### config.mk
export PLATFORM = asap7
export DESIGN_NAME = mult_product_accumulator
export DESIGN_NICKNAME = d
export VERILOG_FILES = /design/src/rtl/mult_product_accumulator.sv
export SDC_FILE = /design/constraint.sdc
export NUM_CORES = 1
export LEC_CHECK = 0
export ABC_AREA = 1
export BUFFER_PORTS_ARGS = -buffer_cell BUFx2_ASAP7_75t_R
export CORE_ASPECT_RATIO = 0.5
export CORE_MARGIN = 1.2
export CORE_UTILIZATION = 62
export CORNER = TC
export CTS_CLUSTER_SIZE = 20
export DETAILED_ROUTE_END_ITERATION = 8
export PLACE_DENSITY = 0.86
export SETUP_SLACK_MARGIN = 30.0
export SLEW_MARGIN = 20
export SYNTH_ARGS = -nofsm -noshare
export SYNTH_HDL_FRONTEND = slang
export SYNTH_SLANG_ARGS = --single-unit
### constraint.sdc
# times in ps, capacitances in fF
create_clock -name clk -period 770 [get_ports clk]
set_input_delay 231 -clock clk [delete_from_list [all_inputs] [get_ports clk]]
set_output_delay 231 -clock clk [all_outputs]
set_load 1 [all_outputs]
### src/rtl/mult_product_accumulator.sv
// Product accumulator behind the 4x4 array multiplier. It sums a frame of
// COUNT_MAX unsigned 8-bit products into an ACC_W-bit accumulator. The sum
// wraps modulo 2^ACC_W. The result is then streamed out as two bytes, low
// byte first, over a valid/ready handshake.
module mult_product_accumulator #(
  parameter int ACC_W     = 16,  // 8..16
  parameter int COUNT_MAX = 8    // 1..15
) (
  input  logic       clk,
  input  logic       rst_n,
  input  logic [7:0] prod_in,
  input  logic       prod_valid,
  output logic       prod_ready,
  input  logic       clear,
  output logic [7:0] out_data,
  output logic       out_valid,
  input  logic       out_ready,
  output logic [3:0] frame_cnt,
  output logic       overflow
);

  localparam int         SUM_W    = ACC_W + 1;
  localparam logic [3:0] CNT_LAST = 4'(COUNT_MAX);

  typedef enum logic [1:0] {
    ACCUM   = 2'd0,
    SEND_LO = 2'd1,
    SEND_HI = 2'd2
  } state_t;

  state_t           state_q, state_d;
  logic [ACC_W-1:0] acc_q, acc_d;
  logic [3:0]       cnt_q, cnt_d;
  logic             ovf_q, ovf_d;

  // The extra top bit of the sum is the carry out of the accumulator.
  logic [SUM_W-1:0] sum;
  logic [15:0]      acc_ext;

  assign sum     = {1'b0, acc_q} + SUM_W'(prod_in);
  assign acc_ext = 16'(acc_q);

  // State register: all frame state is cleared by a synchronous reset.
  always_ff @(posedge clk) begin
    // NOTE: sequential state uses non-blocking assignments. All flops then
    // update together from values sampled before the edge.
    if (!rst_n) begin
      state_q <= ACCUM;
      acc_q   <= '0;
      cnt_q   <= '0;
      ovf_q   <= 1'b0;
    end else begin
      state_q <= state_d;
      acc_q   <= acc_d;
      cnt_q   <= cnt_d;
      ovf_q   <= ovf_d;
    end
  end

  // Next-state logic. clear overrides any product accept or output handshake.
  always_comb begin
    // NOTE: every output of this block gets a default first. Without that,
    // a path that misses an assignment would infer a latch.
    state_d = state_q;
    acc_d   = acc_q;
    cnt_d   = cnt_q;
    ovf_d   = ovf_q;
    if (clear) begin
      state_d = ACCUM;
      acc_d   = '0;
      cnt_d   = '0;
      ovf_d   = 1'b0;
    end else begin
      unique case (state_q)
        ACCUM: begin
          if (prod_valid) begin
            acc_d = sum[ACC_W-1:0];
            ovf_d = ovf_q | sum[ACC_W];
            cnt_d = cnt_q + 4'd1;
            if (cnt_q + 4'd1 == CNT_LAST) state_d = SEND_LO;
          end
        end
        SEND_LO: begin
          if (out_ready) state_d = SEND_HI;
        end
        SEND_HI: begin
          if (out_ready) begin
            state_d = ACCUM;
            acc_d   = '0;
            cnt_d   = '0;
            ovf_d   = 1'b0;
          end
        end
        default: state_d = ACCUM;
      endcase
    end
  end

  // Output decode. Outputs come from registered state only, apart from clear -> prod_ready.
  always_comb begin
    prod_ready = (state_q == ACCUM) && !clear;
    out_valid  = (state_q == SEND_LO) || (state_q == SEND_HI);
    out_data   = 8'h00;
    unique case (state_q)
      SEND_LO: out_data = acc_ext[7:0];
      SEND_HI: out_data = acc_ext[15:8];
      default: out_data = 8'h00;
    endcase
  end

  assign frame_cnt = cnt_q;
  assign overflow  = ovf_q;

endmodule

After elaboration in Yosys (flattened, before gate mapping) --
Index checks and enable logic that the tools add are counted.
Word-level totals: input port bits 13, bits in registers 23
Cells by class: add/subtract/negate cells 2, muxes and demuxes 15, equal/unequal tests 7, reductions and logical operators 8, bitwise logic cells 2
Operators with widths (number):
- two-way mux 16 bit | 2
- case mux 16 bit (2 select lines) | 1
- adder 16 x 8 -> 17 bit | 1
- case mux 8 bit (2 select lines) | 1
- two-way mux 2 bit | 4
- two-way mux 4 bit | 2
- inequality test 2 bit (second input constant) | 4
- case mux 4 bit (2 select lines) | 1
- case mux 2 bit (3 select lines) | 1
- adder 4 x 1 -> 4 bit (second input constant) | 1
- equality test 4 bit (second input constant) | 1
- AND reduction 4 bit | 1
- AND reduction 3 bit | 1
- equality test 2 x 1 -> 1 bit (second input constant) | 1
- equality test 2 bit (second input constant) | 1
- logical NOT 2 bit | 1
- two-way mux 1 bit | 2
- case mux 1 bit (2 select lines) | 1
- nonzero test 2 bit | 1
- OR reduction 2 bit | 1
- logical AND 1 bit | 1
- logical NOT 1 bit | 1
- logical OR 1 bit | 1
- inverter 1 bit | 1
- OR 1 bit | 1

Logic depth before layout (Yosys ltp) --
Gate-level depths: netlist of the first run.
word-level depth 5, mapped depth 12, mapped depth without buffers 12

Least setup slack after synthesis of the first run --
No wires, ideal clock.
path type input port to output port, from in clear, to out prod_ready, data arrival time 262.8 ps, buffers on the path 0, slack 276.2 ps, cell stages on the path 2, path through INVx1 > AND3x1
Between the ends: longest elaborated chain between the ends 2
Ends and longest elaborated chain:
- start, declared | line 14 | input logic clear,
- logical NOT 1 bit | line 101 | prod_ready = (state_q == ACCUM) && !clear;
- logical AND 1 bit | line 101
- end, declared | line 13 | output logic prod_ready,
No other way between the ends.

Worst setup path in the final report of the first run --
Ends and elaborated chain as after synthesis.

==> flow_summary.ini, run 1 <==
[place]
dp_cells = 290
pre_cts_slack_ps = 240
hpwl_um = 383
gp_congestion = 0.565
numPortBuffers = 27
place_area_um2 = 29.0

[die]
die_area_um2 = 81.6
pin_count = 28
die_x_um = 11.6
initial_core_util = 0.666
core_um2 = 39.7
fp-row-count = 16
die_h_um = 7.02

[timing]
fin_ws_ps = 239
slew_headroom = 0.686
holdWs_ps = 53.0
finalSetupViolCount = 0
clock_skew_ps = 5.19
fin_crit_sh = 0.689
fin_crit_ps = 531
hold_viol_final = 0
slew_viol_final = 0
tightest_slew_ps = 100
fmax_ghz = 1.88
totalNegativeSetupSlack_ps = 0
rsz0062_at_grt = no

[global_routing]
grt_pass1_vias = 1913
grt.busiest_layer = M2
use_m3 = 0.143
grt_overflow = 0
use_m4 = 0.0293
grt_util_m2 = 0.171
grt_pass1_wl_um = 808
grtUsageTotal = 0.0748
grt_max_degree = 15

[cts]
worstSkewPairLatency_ps = 52
cts_root_buf = BUFx2
postCtsSetupBuffers = 0
cts.path.max_buffers = 2
htreeDepth = 1
post_cts_resized = 0
holdBufCountCts = 0
clock_sinks = 23
cts_tree = built
cts_made_buffers = 3
clk_pin_slew_ps = 46

[logic_synthesis]
synth_seq_cells = 23
synthTopCellsByArea = DFFHQNx1 (25%), NAND2x1 (11%), AOI21x1 (9.3%)
ys_warn_count = 1
synth_top_area_frac = 0.254
yosysSeqAreaShare = 0.254
synth_area_per_cell_um2 = 0.113
synth_cells = 234
synth.distinct_cells = 30
syn-num-nets = 248
synth.cell_area_um2 = 26.4
yosys.area.top_type = DFFHQNx1

[outcome]
outcome = completed

[layout]
syn_to_final_growth_pct = 12.4
final_area_um2 = 29.7
n_antenna_cell = 0
finish.utilization = 0.749
instances_no_fill = 294
nNetsFinal = 277
drive_gt1_frac = 0.256

[setup_path]
cp_cell_sequence = BUFx2 > INVx1 > AND3x1 > BUFx2
arrival_ps = 300
path_buf_inv = 3
critical-path-slowest-cell = AND3x1
crit_cells = 4
cp.required_ps = 539
critPathMaxFanout = 2
crit_top_cell = BUFx2
slowest_delay_ps = 24
critPathLaunchType = primary input
crit_family = buffers and inverters
endpoint_kind = output pin
worstSetupPathType = in -> out
r2r_cells = 8

[min_path]
holdPathStages = 1
min_path_type = reg -> reg

[drt]
routedWlPerCell_um = 1.59
ant_nets = 0
routed_wl_um = 467
first_pass_iters = 3
drc_errors = 0
vias_per_cell = 6.57
vias = 1931
drt_iter0_markers = 39

[pwr]
p_total_mw = 0.0825
power_density_nw_per_um2 = 2780
vdd_ir_drop_max_uv = 1120
p_leak_nw = 25.3

[flow_run]
drv_cap = 0
worst paths after layout:
path | slack [ps] | start | endpoint
worst min-delay path | 53 | overflow | overflow
worst max-delay path | 239 | clear | prod_ready
worst max register to register | 449 | state_q[1] | acc_ext[12]
worst min register to register | 53 | overflow | overflow
cell type report:
type | instances | area (um2)
Tap cell | 32 | 0.933
Fill cell | 218 | 9.97
Timing Repair Buffer | 27 | 1.97
Sequential cell | 23 | 6.71
Multi-Input combinational cell | 161 | 17.2
Inverter | 47 | 2.20
Clock buffer | 4 | 0.656
registers in the layout, indices dropped and copies added, names as in the netlist:
signal,cells
acc_ext,16
frame_cnt,4
overflow,1
state_q,2
cells by family (layout without fill, tap and decap cells):
group | after synthesis | count (layout) | share of synthesized area
and+or+nand+nor | 89 | 89 | 0.323
AOI/OAI and AO/OA | 65 | 65 | 0.284
buffers and inverters | 50 | 78 | 0.0944
DFF | 23 | 23 | 0.254
xor gates and xnor gates | 6 | 6 | 0.0364
adders and majority gates | 1 | 1 | 0.00773
per-layer routing:
layer / wire length (um) / vias to the layer above
M1: - / 801
M2: 196 / 1022
M3: 213 / 86
M4: 39 / 22
M5: 18 / 0
M6: 0 / 0
M7: 0 / -
power by group:
part / switching (mW) / internal, mW
registers: 0.000705 / 0.0358
clock network: 0.0121 / 0.0169
logic: 0.0106 / 0.00622
cell usage in the layout (no fill, tap or decap), types with 6 or more instances in the layout:
cell      instances
AO22x1            8
NAND2x1          34
AND2x2           13
INVx1            45
NOR2x1           21
AND3x1            7
AOI21x1          21
DFFHQNx1         23
OA21x2            6
AO21x1            6
BUFx2            30
OAI21x1          17
synthesized netlist by cell type, drive strengths merged:
cell type  count
AO22           8
AOI21         21
NAND3          3
OAI22          2
AND3           7
NOR3           3
INV           47
OA211          2
OAI21         17
DFFHQN        23
AO21           7
AO32           1
AND4           1
FA             1
XOR2           4
OA21           6
NAND2         35
OR2            2
XNOR2          2
OR3            2
BUF            3
NOR2          23
AOI22          1
AND2          13
Power figures use the tool's default switching activity.
==> inputs of run 2 (changes only) <==
--- a/config.mk
+++ b/config.mk
@@ -5,15 +5,15 @@
 export SDC_FILE = /design/constraint.sdc
 export NUM_CORES = 1
 export LEC_CHECK = 0
-export ABC_AREA = 1
+export ABC_AREA = 0
 export BUFFER_PORTS_ARGS = -buffer_cell BUFx2_ASAP7_75t_R
 export CORE_ASPECT_RATIO = 0.5
 export CORE_MARGIN = 1.2
-export CORE_UTILIZATION = 62
+export CORE_UTILIZATION = 52
 export CORNER = TC
 export CTS_CLUSTER_SIZE = 20
 export DETAILED_ROUTE_END_ITERATION = 8
-export PLACE_DENSITY = 0.86
+export PLACE_DENSITY = 0.78
 export SETUP_SLACK_MARGIN = 30.0
 export SLEW_MARGIN = 20
 export SYNTH_ARGS = -nofsm -noshare
==> constraint.sdc (replaced) <==
# times in ps, capacitances in fF
create_clock -name clk -period 458 [get_ports clk]
set_input_delay 137.4 -clock clk [delete_from_list [all_inputs] [get_ports clk]]
set_output_delay 137.4 -clock clk [all_outputs]
set_load 1 [all_outputs]
==> run 2 against run 1 <==
  * Wire length is 1.5% higher
  * Combinational power grew 39%
  * Die area is 9.5% higher
  * Global-route usage down 0.55 points
  * Sequential power rose by 70%
  * Clock power rose by 21%
  * Synthesized area fell by 5.1%
  * Final area shrank 7.4%
  * Via count fell by 4.2%
  * Non-clock buffer count grew 1
==> flow_summary.ini, run 2 <==
[global_routing]
grt_pass1_vias = 1785
use_m3 = 0.135
grt_max_degree = 17
grt_overflow = 0
use_m4 = 0.0174
grt_pass1_wl_um = 791
grt_util_m2 = 0.157
grtUsageTotal = 0.0694
grt.busiest_layer = M2

[logic_synthesis]
synthTopCellsByCount = INVx1 (28), DFFHQNx1 (23), AND3x1 (15)
synth-main-ff-cell = DFFHQNx1
yosysSeqAreaShare = 0.267
syn-num-nets = 221
synth_area_per_cell_um2 = 0.121
ys_warn_count = 1
synth_most_common_cell = INVx1
synth.cell_area_um2 = 25.1
yosys.area.top_type = DFFHQNx1
synth_cells = 207
synthArstFlopShare = 0
synth_top_area_frac = 0.267
synthTopCellsByArea = DFFHQNx1 (27%), AND3x1 (5.2%), OAI22x1 (5.2%)
synth_seq_cells = 23
synth.distinct_cells = 40

[die]
die_x_um = 12.2
initial_core_util = 0.559
core_um2 = 44.9
pin_count = 28
die_area_um2 = 89.3
fp-row-count = 17
die_h_um = 7.31

[drt]
vias = 1850
routed_wl_um = 474
ant_nets = 0
first_pass_iters = 4
vias_per_cell = 7.09
drc_errors = 0
routedWlPerCell_um = 1.82
drt_iter0_markers = 44

[timing]
tightest_slew_ps = 116
holdWs_ps = 63.2
finalSetupViolCount = 0
fin_crit_sh = 0.896
slew_viol_final = 0
fin_crit_ps = 411
rsz0062_at_grt = no
hold_viol_final = 0
clock_skew_ps = 4.25
slew_headroom = 0.637
totalNegativeSetupSlack_ps = 0
fmax_ghz = 2.44

[cts]
cts.path.max_buffers = 2
post_cts_resized = 0
clk_pin_slew_ps = 42
postCtsSetupBuffers = 0
holdBufCountCts = 0
cts_tree = built
cts_root_buf = BUFx2
worstSkewPairLatency_ps = 50
htreeDepth = 1
cts_made_buffers = 3
clock_sinks = 23

[place]
hpwl_um = 378
numPortBuffers = 27
dp_cells = 257
gp_congestion = 0.544

[setup_path]
arrival_ps = 273
critPathMaxFanout = 11
worstSetupPathType = reg -> out
cp.required_ps = 321
critPathLaunchType = flop
endpoint_kind = output pin
r2r_slack_ps = 106

[min_path]
min_path_type = reg -> reg

[layout]
largest_reg_flops = 16
nNetsFinal = 242
instances_no_fill = 261
layout_common_cells = BUFx2 (30), INVx1 (28), DFFHQNx1 (23)
drive_gt1_frac = 0.374
syn_to_final_growth_pct = 9.59
n_antenna_cell = 0
layout_commonest_cell = BUFx2

[outcome]
outcome = completed

[pwr]
power_density_nw_per_um2 = 4400
vdd_ir_drop_max_uv = 1640
p_leak_nw = 24.3
p_total_mw = 0.121

[flow_run]
drv_cap = 0
==> run 2: changes by cell type after synthesis, sizes merged, moves of 9 or more <==
cell   delta
AND3      +9
AOI21    -15
BUF       +9
INV      -17
NAND2    -22
NOR2     -18
OAI21    -14
XNOR2     +9
==> run 2: path summary, 6_finish.rpt <==
check / depth (start not counted) / end / from
setup / recovery: 4 / out_data[3] / state_q[1]
hold / removal: 2 / overflow / overflow
setup reg to reg: 9 / acc_ext[10] / acc_ext[1]
hold reg to reg: 2 / overflow / overflow
==> run 2: cell families after synthesis <==
kind of cell	count (synthesis)	share of synthesized area
flops	23	0.267
fa+ha+maj	4	0.0238
compound gates	53	0.251
buf+inv	42	0.0983
simple gates	73	0.281
xor+xnor	12	0.0785
==> run 2: cell type report <==
cell class	instances	area, um2
inverters	30	1.34
flip-flops and latches	23	6.71
multi-input cells	142	16.0
well taps	34	0.991
fillers	248	17.4
repair buffers	28	2.06
clock buffers	4	0.423
==> run 2: metrics by stage <==
step | instance area [um2] | setup WS [ps] | util
after floorplan | 25.1 | 45.7 | -
after global placement | 27.0 | 24.2 | 0.602
after detailed placement | 27.0 | 14.9 | 0.602
after CTS | 27.4 | 37.3 | 0.611
after global routing | 27.5 | 32.9 | 0.613
final | 27.5 | 47.4 | 0.613
==> run 2: worst max-delay path, stage by stage (launching register included) <==
cell and delay [ps]:
DFFHQNx1 84, INVx1 27, NAND2x1 60, OAI22x1 24
BUFx2 25
==> run 2: routing by layer <==
| metal | vias to the layer above | wire length [um] |
|---|---|---|
| M2 | 960 | 192 |
| M6 | 0 | 0 |
| M7 | - | 0 |
| M3 | 120 | 217 |
| M4 | 26 | 38 |
| M5 | 0 | 25 |
| M1 | 744 | - |
==> run 2: power by group <==
| part | total, mW | switching (mW) | internal (mW) |
|---|---|---|---|
| logic | 0.0235 | 0.0124 | 0.0111 |
| clock network | 0.0352 | 0.0192 | 0.0159 |
| registers | 0.0621 | 0.00192 | 0.0602 |
==> inputs of run 3 (changes only) <==
--- a/config.mk
+++ b/config.mk
@@ -8,12 +8,10 @@
 export ABC_AREA = 0
 export BUFFER_PORTS_ARGS = -buffer_cell BUFx2_ASAP7_75t_R
 export CORE_ASPECT_RATIO = 0.5
-export CORE_MARGIN = 1.2
-export CORE_UTILIZATION = 52
+export CORE_UTILIZATION = 30
 export CORNER = TC
 export CTS_CLUSTER_SIZE = 20
 export DETAILED_ROUTE_END_ITERATION = 8
-export PLACE_DENSITY = 0.78
 export SETUP_SLACK_MARGIN = 30.0
 export SLEW_MARGIN = 20
 export SYNTH_ARGS = -nofsm -noshare
==> run 3 against run 2 <==
  * Via count decreased by 1.6%
  * Combinational power about the same
  * Die area increased by 41%
  * Count of clock-buffer cells in the layout unchanged
  * Register-to-register slack improved by 8 ps
  * Largest cell class unchanged
==> flow_summary.ini, run 3 (synthesis results as in run 2) <==
[timing]
slew_viol_final = 0
fin_crit_sh = 0.891
tightest_slew_ps = 118
slew_headroom = 0.631
fin_ws_ps = 50.0
fin_crit_ps = 408
totalNegativeSetupSlack_ps = 0
holdWs_ps = 64.3
rsz0062_at_grt = no
fmax_ghz = 2.45
clock_skew_ps = 2.47
finalSetupViolCount = 0
hold_viol_final = 0

[setup_path]
arrival_ps = 271
critPathMaxFanout = 11
critPathLaunchType = flop
worstSetupPathType = reg -> out
cp.required_ps = 321
endpoint_kind = output pin

[layout]
final_area_um2 = 27.9
fillCellCount = 386
finish.utilization = 0.350
drive_gt1_frac = 0.374
largest_reg_flops = 16
layout_common_cells = INVx1 (28), BUFx2 (27), DFFHQNx1 (23)
nNetsFinal = 242
instances_no_fill = 273
syn_to_final_growth_pct = 11.3
layout_commonest_cell = INVx1
n_antenna_cell = 0

[die]
die_area_um2 = 126
fp-row-count = 23
initial_core_util = 0.314
die_x_um = 14.9
die_h_um = 8.47
core_um2 = 79.8
pin_count = 28

[drt]
routed_wl_um = 475
first_pass_iters = 2
routedWlPerCell_um = 1.74
vias_per_cell = 6.67
drt_iter0_markers = 35
ant_nets = 0
drc_errors = 0
m2_length_um = 197
wl_m4_um = 31
m3_length_um = 220
vias = 1820

[global_routing]
grt_overflow = 0
grt_pass1_wl_um = 783
grt_max_degree = 17
grt_pass1_vias = 1786
grtUsageTotal = 0.0479

[place]
numPortBuffers = 27
pre_cts_slack_ps = 18.5
place_area_um2 = 27.4
dp_cells = 269
hpwl_um = 384
gp_congestion = 0.517

[cts]
worstSkewPairLatency_ps = 54
clock_sinks = 23
cts_made_buffers = 3
cts_root_buf = BUFx4
postCtsSetupBuffers = 0
cts_tree = built
holdBufCountCts = 0
clk_pin_slew_ps = 26
post_cts_resized = 0
htreeDepth = 1
cts.path.max_buffers = 2

[pwr]
seqPwrFrac = 0.495
power_density_nw_per_um2 = 4510
p_sw_frac = 0.264
p_leak_nw = 24.5
clkPwrFrac = 0.320
vdd_ir_drop_max_uv = 1410
p_total_mw = 0.126
switchingPower_mw = 0.0333
combPwrFrac = 0.185
p_int_mw = 0.0925

[min_path]
min_path_type = reg -> reg

[flow_run]
drv_cap = 0

[outcome]
outcome = completed
-- run 3: cell type report --
| cell class | count | area, um2 | area share |
|---|---|---|---|
| clock buffer | 4 | 0.510 | 0.0183 |
| inverter | 30 | 1.34 | 0.0480 |
| multi-input combinational | 142 | 16.0 | 0.572 |
| sequential | 23 | 6.71 | 0.240 |
| tap | 46 | 1.34 | 0.0480 |
| timing repair buffer | 28 | 2.06 | 0.0736 |
-- run 3: worst paths after layout --
check                           cells past startpoint     endpoint  slack [ps]  startpoint
worst max register to register                      9  acc_ext[10]         114  acc_ext[1]
worst min-delay path                                2     overflow          64    overflow
worst max-delay path                                4  out_data[4]          50  state_q[1]
worst min register to register                      2     overflow          64    overflow
-- run 3: power by group through the flow --
stage	combinational (mW)	clock [mW]	sequential (mW)
global route	0.0245	0.0427	0.0624
floorplan	0.0202	0	0.0642
CTS	0.0233	0.0409	0.0623
detailed placement	0.0233	0	0.0649
global placement	0.0232	0	0.0649
finish	0.0233	0.0402	0.0623
-- run 3: metal layers --
layer | share of wire | track usage
M4 | 0.065 | 0.0121
M3 | 0.46 | 0.0978
M7 | 0 | 0
M6 | 0 | 0
M2 | 0.41 | 0.106
M5 | 0.053 | 0.0161
-- run 3: critical path: stages (launching register included) --
cell,delay [ps]
DFFHQNx1,79
INVx1,26
NAND2x1,60
OAI22x1,24
BUFx2,25
